`config.mk`:
```
export PLATFORM = asap7
export DESIGN_NAME = serial_subtractor
export DESIGN_NICKNAME = d
export VERILOG_FILES = /design/src/rtl/sub_pkg.sv /design/src/rtl/full_subtractor.sv /design/src/rtl/serial_subtractor.sv
export SDC_FILE = /design/constraint.sdc
export NUM_CORES = 1
export LEC_CHECK = 0
export ABC_AREA = 1
export ABC_CLOCK_PERIOD_IN_PS = 680
export BUFFER_PORTS_ARGS = -buffer_cell BUFx4_ASAP7_75t_R
export CAP_MARGIN = 20
export CORE_MARGIN = 2
export CORE_UTILIZATION = 34
export CORNER = TC
export DETAILED_ROUTE_END_ITERATION = 8
export SYNTH_ARGS = -nofsm -noshare
export SYNTH_HDL_FRONTEND = slang
export SYNTH_HIERARCHICAL = 1
export SYNTH_MINIMUM_KEEP_SIZE = 0
export SYNTH_SLANG_ARGS = --single-unit
```
`constraint.sdc`:
```
# times in ps, capacitances in fF
create_clock -name clk -period 680 [get_ports clk]
set_clock_uncertainty 10 [all_clocks]
set_input_delay 0 -clock clk [delete_from_list [all_inputs] [get_ports clk]]
set_output_delay 0 -clock clk [all_outputs]
set_load 3 [all_outputs]
```
`src/rtl/sub_pkg.sv`:
```
`default_nettype none
// ============================================================================
//  Module      : sub_pkg
//  Description : Shared FSM state encoding and counter sizing for the
//                bit-serial subtractor.
//  Revision    : 1.0 - initial release
// ============================================================================
package sub_pkg;

    typedef enum logic [1:0] {
        S_IDLE = 2'd0,
        S_RUN  = 2'd1,
        S_DONE = 2'd2
    } state_t;

    localparam int MAX_WIDTH = 32;
    localparam int CNT_W_MAX = $clog2(MAX_WIDTH);

    // Bits needed to count bit positions 0..w-1.
    function automatic int cnt_width(input int w);
        return (w < 2) ? 1 : $clog2(w);
    endfunction

endpackage
`default_nettype wire

```
`src/rtl/full_subtractor.sv`:
```
`default_nettype none
// ============================================================================
//  Module      : full_subtractor
//  Description : One-bit full subtractor cell, d = x - y - bin.
//  Revision    : 1.0 - initial release
// ============================================================================
module full_subtractor (
    input  logic x,
    input  logic y,
    input  logic bin,
    output logic d,
    output logic bout
);

    assign d    = x ^ y ^ bin;
    assign bout = (~x & y) | (~(x ^ y) & bin);

endmodule
`default_nettype wire

```
`src/rtl/serial_subtractor.sv`:
```
`default_nettype none
// ============================================================================
//  Module      : serial_subtractor
//  Description : Bit-serial a - b, LSB first, one bit per clock with a
//                start/busy/done handshake.
//  Revision    : 1.0 - initial release
// ============================================================================
module serial_subtractor
    import sub_pkg::*;
#(
    parameter int WIDTH = 8
) (
    input  logic             clk,
    input  logic             rst,
    input  logic             start,
    input  logic [WIDTH-1:0] a,
    input  logic [WIDTH-1:0] b,
    output logic             busy,
    output logic             done,
    output logic [WIDTH-1:0] diff,
    output logic             borrow,
    output logic             ovf
);

    localparam int             CNT_W    = cnt_width(WIDTH);
    localparam logic [CNT_W-1:0] LAST_CNT = CNT_W'(WIDTH - 1);

    state_t           state_q, state_d;
    logic [WIDTH-1:0] a_sr_q, a_sr_d;
    logic [WIDTH-1:0] b_sr_q, b_sr_d;
    logic [WIDTH-1:0] res_q, res_d;
    logic [WIDTH-1:0] diff_q, diff_d;
    logic [CNT_W-1:0] cnt_q, cnt_d;
    logic             borrow_ff_q, borrow_ff_d;
    logic             borrow_q, borrow_d;
    logic             ovf_q, ovf_d;
    logic             slice_d, slice_bout;

    full_subtractor u_slice (
        .x    (a_sr_q[0]),
        .y    (b_sr_q[0]),
        .bin  (borrow_ff_q),
        .d    (slice_d),
        .bout (slice_bout)
    );

    always_ff @(posedge clk) begin
        if (rst) begin
            state_q     <= S_IDLE;
            a_sr_q      <= '0;
            b_sr_q      <= '0;
            res_q       <= '0;
            diff_q      <= '0;
            cnt_q       <= '0;
            borrow_ff_q <= 1'b0;
            borrow_q    <= 1'b0;
            ovf_q       <= 1'b0;
        end else begin
            state_q     <= state_d;
            a_sr_q      <= a_sr_d;
            b_sr_q      <= b_sr_d;
            res_q       <= res_d;
            diff_q      <= diff_d;
            cnt_q       <= cnt_d;
            borrow_ff_q <= borrow_ff_d;
            borrow_q    <= borrow_d;
            ovf_q       <= ovf_d;
        end
    end

    always_comb begin
        state_d     = state_q;
        a_sr_d      = a_sr_q;
        b_sr_d      = b_sr_q;
        res_d       = res_q;
        diff_d      = diff_q;
        cnt_d       = cnt_q;
        borrow_ff_d = borrow_ff_q;
        borrow_d    = borrow_q;
        ovf_d       = ovf_q;

        case (state_q)
            S_IDLE, S_DONE: begin
                if (start) begin
                    a_sr_d      = a;
                    b_sr_d      = b;
                    res_d       = '0;
                    cnt_d       = '0;
                    borrow_ff_d = 1'b0;
                    state_d     = S_RUN;
                end else begin
                    state_d = S_IDLE;
                end
            end
            S_RUN: begin
                res_d       = {slice_d, res_q[WIDTH-1:1]};
                a_sr_d      = a_sr_q >> 1;
                b_sr_d      = b_sr_q >> 1;
                borrow_ff_d = slice_bout;
                cnt_d       = cnt_q + 1'b1;
                if (cnt_q == LAST_CNT) begin
                    // The slice is on the sign bits here, so overflow is
                    // judged from the cell inputs and output directly.
                    diff_d   = {slice_d, res_q[WIDTH-1:1]};
                    borrow_d = slice_bout;
                    ovf_d    = (a_sr_q[0] ^ b_sr_q[0]) & (slice_d ^ a_sr_q[0]);
                    cnt_d    = '0;
                    state_d  = S_DONE;
                end
            end
            default: state_d = S_IDLE;
        endcase
    end

    assign busy   = (state_q == S_RUN);
    assign done   = (state_q == S_DONE);
    assign diff   = diff_q;
    assign borrow = borrow_q;
    assign ovf    = ovf_q;

endmodule
`default_nettype wire
```
# == After elaboration in Yosys (flattened, before gate mapping) ==
# Index checks and enable logic that the tools add are counted.
# totals
regBits,40
latchBits,0
ramBits,0
mem_bits_ro,0
input_bits,19
mem_count,0
# op_classes
n_addsub,1
mul,0
div,0
order_cmp,0
eq_ne,5
n_shift,0
n_mux,14
bitwise,9
n_reduce_logical,5
# ops
operator,count
8-bit case mux with 2 select lines,3
8-bit 2-to-1 mux,3
3-bit 2-to-1 mux,2
3-bit case mux with 2 select lines,1
2-bit case mux with 2 select lines,1
2-bit AND reduction,2
"3-bit by 1-bit adder with 3-bit output, second input constant",1
1-bit AND,3
"3-bit == test, second input constant",1
1-bit bitwise XOR,3
"2-bit by 1-bit == test with 1-bit output, second input constant",1
"2-bit == test, second input constant",1
2-bit logical NOT,1
1-bit 2-to-1 mux,2
2-bit 2-to-1 mux,1
"2-bit by 1-bit != test with 1-bit output, second input constant",1
"2-bit != test, second input constant",1
1-bit inverter,2
1-bit case mux with 2 select lines,1
2-bit nonzero test,1
2-bit OR reduction,1
1-bit bitwise OR,1

# == Depth between registers and ports, before layout ==
# Gate-level depths: netlist (run 1).
# logic_depth
word_depth,5
depth_mapped,8

# == Cells and area by module ==
# The synthesis (run 1) kept the hierarchy.
# modules_own_cells
mod,n_inst,cells_each,area_each_um2,seq_area_each_um2
serial_subtractor,1,219,29.102,11.372
full_subtractor,1,3,0.350,0.000

# == Worst setup path after synthesis (run 1) ==
# No wires, ideal clock.
# synth_path
path_kind,reg-to-reg
start,register a_sr_q[0]
end,register ovf_q (netlist: ovf)
setup_ps,20.2
arrival_ps,275.8
path_slack_ps,374.0
stages_incl_launch_ff,9
n_path_buf,0
path_cell_list,DFFHQNx1 -> INVx1 -> INVx3 -> FAx1 -> NOR2x1 -> NAND2x1 -> NAND2x1 -> NOR2x1 -> NOR2x1
# synth_via
elab_chain_cells,4
# synth_rtl
item,line_no,rtl
start: declaration,serial_subtractor.sv:29,"logic [WIDTH-1:0] a_sr_q, a_sr_d;"
start signal: assignment,serial_subtractor.sv:60,a_sr_q <= a_sr_d;
1-bit bitwise XOR (2 in series),full_subtractor.sv:15,assign d = x ^ y ^ bin;
net slice_d,serial_subtractor.sv:37,"logic slice_d, slice_bout;"
1-bit bitwise XOR,serial_subtractor.sv:106,ovf_d = (a_sr_q[0] ^ b_sr_q[0]) & (slice_d ^ a_sr_q[0]);
1-bit AND,serial_subtractor.sv:106,
end signal: assignment,serial_subtractor.sv:67,ovf_q <= ovf_d;
end: declaration,serial_subtractor.sv:36,"logic ovf_q, ovf_d;"
# The timed path passes the listed nets, and every way through them passes these cells.
# A chain may end at the register's enable or synchronous reset.

# == Final worst setup path (run 1) ==
# layout_path
start,register state_q[1]
end,register b_sr_q[3]
# layout_via
elab_chain_cells,4
word_cells_on_any_way,8
cone_classes,eq/ne (3); mux (1); reduce/logical (4)
# layout_rtl
item,line_no,rtl
start: declaration,serial_subtractor.sv:28,"state_t state_q, state_d;"
start signal: assignment,serial_subtractor.sv:59,state_q <= state_d;
2-bit == test or 2-bit logical NOT (tied branches),serial_subtractor.sv:82,case (state_q)
2-bit OR reduction,serial_subtractor.sv:82,
2-bit != test (no source line) or 2-bit nonzero test (tied branches),n/a,
2-bit AND reduction (no source line),n/a,
end signal: assignment,serial_subtractor.sv:61,b_sr_q <= b_sr_d;
end: declaration,serial_subtractor.sv:30,"logic [WIDTH-1:0] b_sr_q, b_sr_d;"
# Several ways; a longest one is shown, not always the timed one.

==> results.py, run 1 <==
metrics = {
    "outcome": {
        "status": "finished with violations",
        "violations": "negative hold slack",
    },
    "final_layout": {
        "multi_input_area_um2": 14.9,
        "final.fill_count": 458,
        "seq_area_um2": 11.4,
        "final_common_cell": "BUFx2",
        "nets": 332,
        "drive_above_1_share_pct": 38.8,
        "mostFrequentLayoutCells": "BUFx2, NAND2x1, INVx1, DFFHQNx1, AOI21x1",
        "final_util_pct": 46.9,
        "n_antenna_cell": 0,
        "syn_to_final_growth_pct": 31.1,
    },
    "timing": {
        "grt_setup_unrepaired": "no",
        "setup_ws_ps": 252,
        "finalHoldViolCount": 1,
        "relSlewSlack_pct": 32.5,
        "fmax_mhz": 2340,
        "finalCritPeriodShare_pct": 62.9,
        "timing.hold.ws_ps": -0.201,
        "tns_ps": 0,
        "tightest_slew_ps": 216,
        "period_needed_ps": 428,
        "finalSetupViolations": 0,
        "slew_viol_final": 0,
    },
    "placed_design": {
        "hpwl_um": 314,
        "port_buffers": 30,
        "pre_cts_slack_ps": 290,
        "gp_congestion": 0.512,
    },
    "drt": {
        "vias": 1938,
        "drt_iter0_drc": 40,
        "dr.pass1.iters": 3,
        "route.detailed.drc": 0,
        "avgViaCountPerCell": 5.13,
        "routed_wl_um": 490,
        "ant_nets": 0,
        "wl_per_cell_um": 1.30,
    },
    "floorplanning": {
        "die-area_um2": 177,
        "dieHeight_um": 13.3,
        "die_w_um": 13.3,
        "io_pins": 31,
        "core_um2": 82.3,
        "num_rows": 33,
        "start_util_pct": 35.8,
    },
    "critical_path": {
        "crit_type": "flip-flop to flip-flop",
        "r2r_slack_ps": 252,
        "rr_endpoint": "b_sr_q[3]",
        "crit_required_ps": 723,
        "worst_r2r_path_depth": 6,
        "r2r_start": "state_q[1]",
        "cp_max_fo": 35,
        "cp-start-kind": "flip-flop",
        "critical_path.endpoint_type": "flip-flop",
        "critPathArrivalTime_ps": 471,
    },
    "grt": {
        "grt_max_degree": 38,
        "overflow": 0,
        "grt_usage_pct": 3.65,
        "first_global_vias": 1967,
        "grt_pass1_wl_um": 858,
    },
    "synth": {
        "yosysTopAreaCell": "DFFHQNx1",
        "ys_seq_area_share_pct": 38.6,
        "yosysTopAreaCellShare_pct": 38.6,
        "synth-seq-cells": 39,
        "synth_top_cells_by_area": "DFFHQNx1, AOI21x1, NAND2x1, AOI22x1, INVx1",
        "avgSynthCellArea_um2": 0.133,
        "ys_types": 21,
        "synth_nets": 242,
        "yosysWarnings": 33,
        "syn-cell-area_um2": 29.5,
        "syn-instance-count": 222,
    },
    "cts": {
        "clk_latency_ps": 54,
        "cts.sinks": 39,
        "cts_max_path_buffers": 2,
        "cts-htree-levels": 2,
        "tritoncts": "done",
        "clk_pin_slew_ps": 36,
        "postCtsSetupRepairBufs": 0,
        "ctsRootBufferMaster": "BUFx2",
        "cts_buffers": 5,
    },
    "worst_hold_path": {
        "hold_path_end": "diff[1]",
        "whs_path_depth": 3,
        "worst_hold_path_type": "input port to flip-flop",
        "min-delay-start": "rst",
    },
    "pwr": {
        "total_power_w": 0.000142,
        "leakage_nw": 33.8,
        "peakVddDrop_mv": 1.04,
        "p_per_area_mw_per_mm2": 3680,
    },
    "run": {
        "max_cap_violations": 0,
    },
}
## layout make-up
class	instances	area share (%)
well taps	66	4.98
repair buffers	96	20.4
flip-flops and latches	39	29.4
clock buffers	7	1.77
multi-input cells	129	38.6
inverters	41	4.79
## registers in the layout, summed over array words and instances (netlist names)
name	cells
res_q	7
borrow	1
state_q	2
cnt_q	3
ovf	1
a_sr_q	8
b_sr_q	8
borrow_ff_q	1
diff	8
## worst max path at each step
stage | startpoint | endpoint | slack [ps] | cells past startpoint
detailed placement | state_q[1] | b_sr_q[0] | 290 | 5
floorplan | a_sr_q[0] | ovf | 374 | 8
global placement | state_q[1] | b_sr_q[3] | 293 | 5
global route | state_q[1] | b_sr_q[4] | 228 | 6
CTS | state_q[1] | b_sr_q[0] | 263 | 6
finish | state_q[1] | b_sr_q[3] | 252 | 6
## cell families after synthesis
group           count (synthesis)  share of synthesized area (%)
flops                          39                           38.6
simple gates                   74                           27.3
compound gates                 54                           22.7
buf+inv                        54                           10.7
fa+ha+maj                       1                          0.693
## per-stage QoR
step | hold WS, ps | area, µm² | cells
6_report | -0.201 | 38.6 | 378
5_1_grt | 1.25 | 38.6 | 378
4_1_cts | 1.42 | 38.5 | 377
3_5_place_dp | 24.1 | 33.1 | 305
3_3_place_gp | 23.9 | 33.1 | 305
2_1_floorplan | -1.93 | 29.5 | 222
## Yosys cell counts
cell / instances
NAND2x1: 40
DFFHQNx1: 39
INVx1: 39
AOI21x1: 36
AOI22x1: 14
NAND2x2: 10
NAND3x1: 10
BUFx2: 8
NOR2x1: 7
BUFx3: 2
BUFx6f: 2
INVx3: 2
NOR2x2: 2
OA21x2: 2
OAI21x1: 2
OR3x1: 2
AND2x2: 1
AND2x4: 1
BUFx12f: 1
FAx1: 1
NOR3x1: 1
## power by group
| part | leakage [nW] | switching (W) | internal (W) | total [W] |
|---|---|---|---|---|
| combinational | 24.4 | 0.0000179 | 0.0000136 | 0.0000315 |
| clock | 0.784 | 0.0000224 | 0.0000163 | 0.0000387 |
| sequential | 8.63 | 0.00000126 | 0.0000706 | 0.0000719 |
## worst max-delay path, stage by stage, from the launching register on
cell and delay (ps):
DFFHQNx1 68, INVx1 20, NOR2x2 83, NOR2x2 138, NAND2x1 42, AOI21x1 16
BUFx2 25
## metal layers
metal | track usage, % | up-vias | wire length [µm] | part of all wire [%]
M4 | 2.42 | 14 | 46 | 9.4
M5 | 0.885 | 0 | 11 | 2.2
M3 | 7.29 | 52 | 237 | 48
M7 | 0 | - | 0 | 0
M1 | - | 869 | - | -
M6 | 0 | 0 | 0 | 0
M2 | 7.21 | 1003 | 193 | 39
## what timing repair did
item                                    CTS  global route
hold buffers                             65             1
resized for setup                         0             0
endpoints found under the setup margin    0             0
endpoints found under the hold margin    35             1
Power figures use the tool's default switching activity.
==> run 2, diff against run 1 <==
ABC_CLOCK_PERIOD_IN_PS = 380   (was 680)
clock period = 380 ps   (was 680 ps; I/O delays follow)
==> results.py, run 2 (synthesized netlist as in run 1, its figures left out) <==
metrics = {
    "timing": {
        "slew_viol_final": 0,
        "grt_setup_unrepaired": "no",
        "tightest_slew_ps": 143,
        "period_needed_ps": 317,
        "relSlewSlack_pct": 55.4,
        "fmax_mhz": 3160,
        "tns_ps": 0,
        "finalCritPeriodShare_pct": 83.3,
        "finalHoldViolCount": 0,
        "finalSetupViolations": 0,
    },
    "pwr": {
        "internal_power_w": 0.000168,
        "p_per_area_mw_per_mm2": 6190,
        "sw_frac_of_total_pct": 29.9,
        "p_comb_share_pct": 24.4,
        "total_power_w": 0.000240,
        "peakVddDrop_mv": 1.36,
        "p_clk_share_pct": 22.1,
        "seqPwrFrac_pct": 53.6,
        "leakage_nw": 34.1,
        "p_sw_w": 0.0000719,
    },
    "critical_path": {
        "crit_required_ps": 370,
        "critical_path.endpoint_type": "output port",
        "cp_num_buf_inv": 3,
        "cp-start-kind": "flip-flop",
        "critical_path.max_stage_delay_ps": 67,
        "crit_family": "buffers and inverters",
        "critPathArrivalTime_ps": 307,
        "crit_chain": "INVx1, NOR2x2, BUFx3, BUFx4",
        "cp_max_fo": 21,
        "crit_type": "flip-flop to output port",
        "critPathSlowestCell": "DFFHQNx1",
    },
    "final_layout": {
        "drive_above_1_share_pct": 39.6,
        "nets": 337,
        "mostFrequentLayoutCells": "BUFx2, NAND2x1, INVx1, DFFHQNx1, AOI21x1",
        "final_common_cell": "BUFx2",
        "final.fill_count": 450,
        "n_antenna_cell": 0,
        "syn_to_final_growth_pct": 31.8,
    },
    "drt": {
        "routed_wl_um": 519,
        "wl_m3_um": 255,
        "avgViaCountPerCell": 5.27,
        "wl_m4_um": 41,
        "dr.pass1.iters": 4,
        "drt_iter0_drc": 47,
        "m2Wirelength_um": 209,
        "route.detailed.drc": 0,
        "vias": 2015,
        "ant_nets": 0,
        "wl_per_cell_um": 1.36,
    },
    "grt": {
        "overflow": 0,
        "grt_pass1_wl_um": 896,
        "first_global_vias": 2062,
        "grt_usage_pct": 3.78,
        "grt_max_degree": 38,
    },
    "outcome": {
        "status": "completed",
    },
    "placed_design": {
        "hpwl_um": 336,
        "gp_congestion": 0.516,
        "port_buffers": 30,
    },
    "cts": {
        "clk_pin_slew_ps": 34,
        "postCtsSetupRepairBufs": 0,
        "ctsRootBufferMaster": "BUFx2",
        "cts-htree-levels": 2,
        "cts.sinks": 39,
        "cts_max_path_buffers": 2,
        "tritoncts": "done",
        "cts_buffers": 5,
        "clk_latency_ps": 52,
    },
    "floorplanning": {
        "die_w_um": 13.3,
        "num_rows": 33,
        "io_pins": 31,
        "die-area_um2": 177,
        "start_util_pct": 35.8,
        "dieHeight_um": 13.3,
        "core_um2": 82.3,
    },
    "worst_hold_path": {
        "worst_hold_path_type": "input port to flip-flop",
    },
    "run": {
        "max_cap_violations": 0,
    },
}
run 2: worst reg2reg max path, stage delays in order (launching register included):
cell      delay, ps
DFFHQNx1         67
INVx1            20
NOR2x2           47
BUFx3            66
AOI22x1          20
BUFx2            24
AOI21x1          11
BUFx2            24
run 2: final timing paths:
path              slack, ps    endpoint  startpoint  cells past startpoint
setup reg to reg         80   b_sr_q[0]  state_q[1]                      7
hold / removal            8  state_q[0]       start                      3
setup / recovery         63        busy  state_q[1]                      4
hold reg to reg          59     diff[3]     diff[3]                      3
run 2: routing by layer:
| layer | part of all wire, % | vias up | GRT usage, % |
|---|---|---|---|
| M7 | 0 | - | 0 |
| M6 | 0 | 0 | 0 |
| M5 | 2.5 | 0 | 1.07 |
| M4 | 7.9 | 16 | 1.91 |
| M3 | 49 | 60 | 7.85 |
| M2 | 40 | 1061 | 7.54 |
| M1 | - | 878 | - |
run 2: repair_timing:
action                    4_1_cts  5_1_grt
hold buffers                   65        1
hold endpoints to repair       34        1
gates resized for setup         0        0
run 2: cell type report:
cell class	instances	area, µm²	area share, %
Multi-Input combinational cell	129	14.9	38.4
Clock buffer	6	0.437	1.13
Inverter	41	1.85	4.77
Timing Repair Buffer	101	8.31	21.4
Tap cell	66	1.92	4.96
Sequential cell	39	11.4	29.3
run 2: power groups by stage:
stage          Combinational (W)  Clock [W]  Sequential (W)
5_1_grt                0.0000618  0.0000581        0.000129
3_5_place_dp           0.0000457          0        0.000134
6_report               0.0000586  0.0000530        0.000129
2_1_floorplan          0.0000393          0        0.000134
3_3_place_gp           0.0000457          0        0.000134
4_1_cts                0.0000585  0.0000546        0.000129
run 2: stage by stage:
stage               setup WS [ps]  utilization [%]  hold WS (ps)  instance area (µm²)  cells
finish                       63.3             47.2          7.68                 38.8    382
CTS                          61.2             47.1          4.17                 38.7    381
global placement             92.5             40.8          23.7                 33.6    310
detailed placement           91.1             40.8          24.0                 33.6    310
floorplan                    74.0                -         -1.93                 29.5    222
global route                 48.5             47.2          5.46                 38.8    382
==> run 3, diff against run 2 <==
ABC_AREA = 0   (was 1)
ABC_CLOCK_PERIOD_IN_PS = 290   (was 380)
clock period = 290 ps   (was 380 ps; I/O delays follow)
==> results.py, run 3 <==
metrics = {
    "synth": {
        "yosysWarnings": 33,
        "yosys.area_share.simple_pct": 17.4,
        "synthXorXnorAreaFrac_pct": 0,
        "ys.flop_type": "DFFHQNx1",
        "yosys-top-cells-count": "INVx1, DFFHQNx1, NOR2x1, OA21x2, AO32x1",
        "synth-seq-cells": 39,
        "ys_async_sr_fraction_pct": 0,
        "synth_top_cells_by_area": "DFFHQNx1, INVx1, OA21x2, AO32x1, NOR2x1",
        "syn-cell-area_um2": 25.7,
        "ys_seq_area_share_pct": 44.3,
        "synth-compound-area-share_pct": 24.6,
        "ys_types": 22,
        "synthAdderAreaFrac_pct": 0.795,
        "syn-instance-count": 202,
        "avgSynthCellArea_um2": 0.127,
        "synth_comb_area_leader": "compound AO/OA/AOI/OAI gates",
        "yosysTopAreaCell": "DFFHQNx1",
        "yosysTopAreaCellShare_pct": 44.3,
        "synth_nets": 222,
        "synth_most_common_cell": "INVx1",
    },
    "critical_path": {
        "cp_max_fo": 3,
        "critPathSlowestCell": "DFFHQNx1",
        "crit_required_ps": 325,
        "critical_path.endpoint_type": "flip-flop",
        "crit_chain": "INVx1, INVx3, FAx1, BUFx3, INVx1, AND3x1, OR3x1, AND3x2",
        "cp-start-kind": "flip-flop",
        "worst_r2r_path_depth": 8,
        "critical_path.max_stage_delay_ps": 66,
        "critPathArrivalTime_ps": 312,
        "cpMostUsedCell": "INVx1",
        "crit_type": "flip-flop to flip-flop",
    },
    "drt": {
        "m2Wirelength_um": 201,
        "drt_iter0_drc": 78,
        "wl_m3_um": 195,
        "ant_nets": 0,
        "routed_wl_um": 450,
        "avgViaCountPerCell": 5.37,
        "vias": 1809,
        "route.detailed.drc": 0,
        "wl_per_cell_um": 1.34,
        "wl_m4_um": 39,
        "dr.pass1.iters": 2,
    },
    "floorplanning": {
        "num_rows": 31,
        "die_w_um": 12.7,
        "core_um2": 71.9,
        "io_pins": 31,
        "die-area_um2": 161,
        "dieHeight_um": 12.7,
        "start_util_pct": 35.7,
    },
    "timing": {
        "period_needed_ps": 278,
        "slew_viol_final": 0,
        "finalSetupViolations": 0,
        "finalCritPeriodShare_pct": 95.8,
        "tightest_slew_ps": 77.0,
        "tns_ps": 0,
        "fmax_mhz": 3600,
        "finalHoldViolCount": 0,
        "grt_setup_unrepaired": "no",
        "relSlewSlack_pct": 75.9,
    },
    "grt": {
        "grt_usage_pct": 3.48,
        "grt_max_degree": 36,
        "overflow": 0,
        "first_global_vias": 1808,
        "grt_pass1_wl_um": 770,
    },
    "cts": {
        "cts_max_path_buffers": 2,
        "cts_buffers": 5,
        "clk_pin_slew_ps": 36,
        "clk_latency_ps": 52,
        "cts_resized": 0,
        "cts-htree-levels": 2,
        "tritoncts": "done",
        "ctsRootBufferMaster": "BUFx2",
        "cts.sinks": 39,
    },
    "final_layout": {
        "syn_to_final_growth_pct": 30.3,
        "n_antenna_cell": 0,
        "instances_no_fill": 337,
        "final_common_cell": "BUFx2",
        "mostFrequentLayoutCells": "BUFx2, INVx1, DFFHQNx1",
        "final.fill_count": 387,
        "nets": 294,
        "drive_above_1_share_pct": 46.5,
    },
    "pwr": {
        "peakVddDrop_mv": 2.02,
        "p_per_area_mw_per_mm2": 9230,
        "leakage_nw": 31.0,
    },
    "run": {
        "max_cap_violations": 0,
    },
    "placed_design": {
        "placed_cells": 290,
        "gp_congestion": 0.528,
        "hpwl_um": 305,
        "port_buffers": 30,
    },
    "worst_hold_path": {
        "worst_hold_path_type": "input port to flip-flop",
        "whs_path_depth": 5,
    },
    "outcome": {
        "status": "completed",
    },
}
run 3: timing repair:
item | CTS | global route
hold buffers | 38 | 0
hold endpoints to repair | 18 | 0
endpoints found under the setup margin | 0 | 1
setup buffers | 0 | 1
run 3: area by class of cell:
type | count | area, µm² | share of cell area (%)
sequential | 39 | 11.4 | 34.0
tap | 62 | 1.81 | 5.40
timing repair buffer | 77 | 6.62 | 19.8
clock buffer | 8 | 0.671 | 2.00
multi-input combinational | 107 | 11.0 | 32.9
inverter | 44 | 1.98 | 5.93
run 3: power breakdown:
part / switching, W / leakage [nW] / internal (W)
clock: 0.0000505 / 0.682 / 0.0000334
combinational: 0.0000256 / 21.7 / 0.0000294
sequential: 0.00000453 / 8.63 / 0.000166
total: 0.0000806 / 31.0 / 0.000228
run 3: critical path: cells and delay by family (launching register included):
family / cells / cell delay, ps
fa+ha+maj: 1 / 51
simple gates: 3 / 69
buf+inv: 4 / 73
flops: 1 / 66
run 3: cell families (layout without fill, tap and decap cells):
group,Yosys count,count (layout)
flip-flops,39,39
buffers and inverters,56,129
adder cells (fa/ha/maj),1,1
AND/OR/NAND/NOR,51,51
AO/OA/AOI/OAI,55,55
run 3: worst paths after layout:
kind / startpoint / to / slack [ps]
max reg2reg: a_sr_q[0] / ovf / 12
min: rst / state_q[1] / 7
max: a_sr_q[0] / ovf / 12
min reg2reg: ovf / ovf / 55
run 3: stage by stage:
| step | power (W) | util [%] | setup slack, ps | hold WS, ps | cell area (µm²) |
|---|---|---|---|---|---|
| CTS | 0.000310 | 46.4 | 10.4 | 5.25 | 33.4 |
| floorplan | 0.000215 | - | 26.1 | -12.8 | 25.7 |
| detailed placement | 0.000223 | 41.7 | 9.43 | 16.1 | 29.9 |
| finish | 0.000309 | 46.6 | 12.1 | 6.82 | 33.5 |
| global placement | 0.000223 | 41.7 | 17.2 | 16.3 | 29.9 |
| global route | 0.000318 | 46.6 | 3.22 | 6.72 | 33.5 |
run 3: metal layers:
| metal | track usage [%] | share of wire [%] |
|---|---|---|
| M7 | 0 | 0 |
| M6 | 0 | 0 |
| M5 | 1.00 | 3.1 |
| M4 | 1.78 | 8.7 |
| M3 | 6.57 | 43 |
| M2 | 7.64 | 45 |
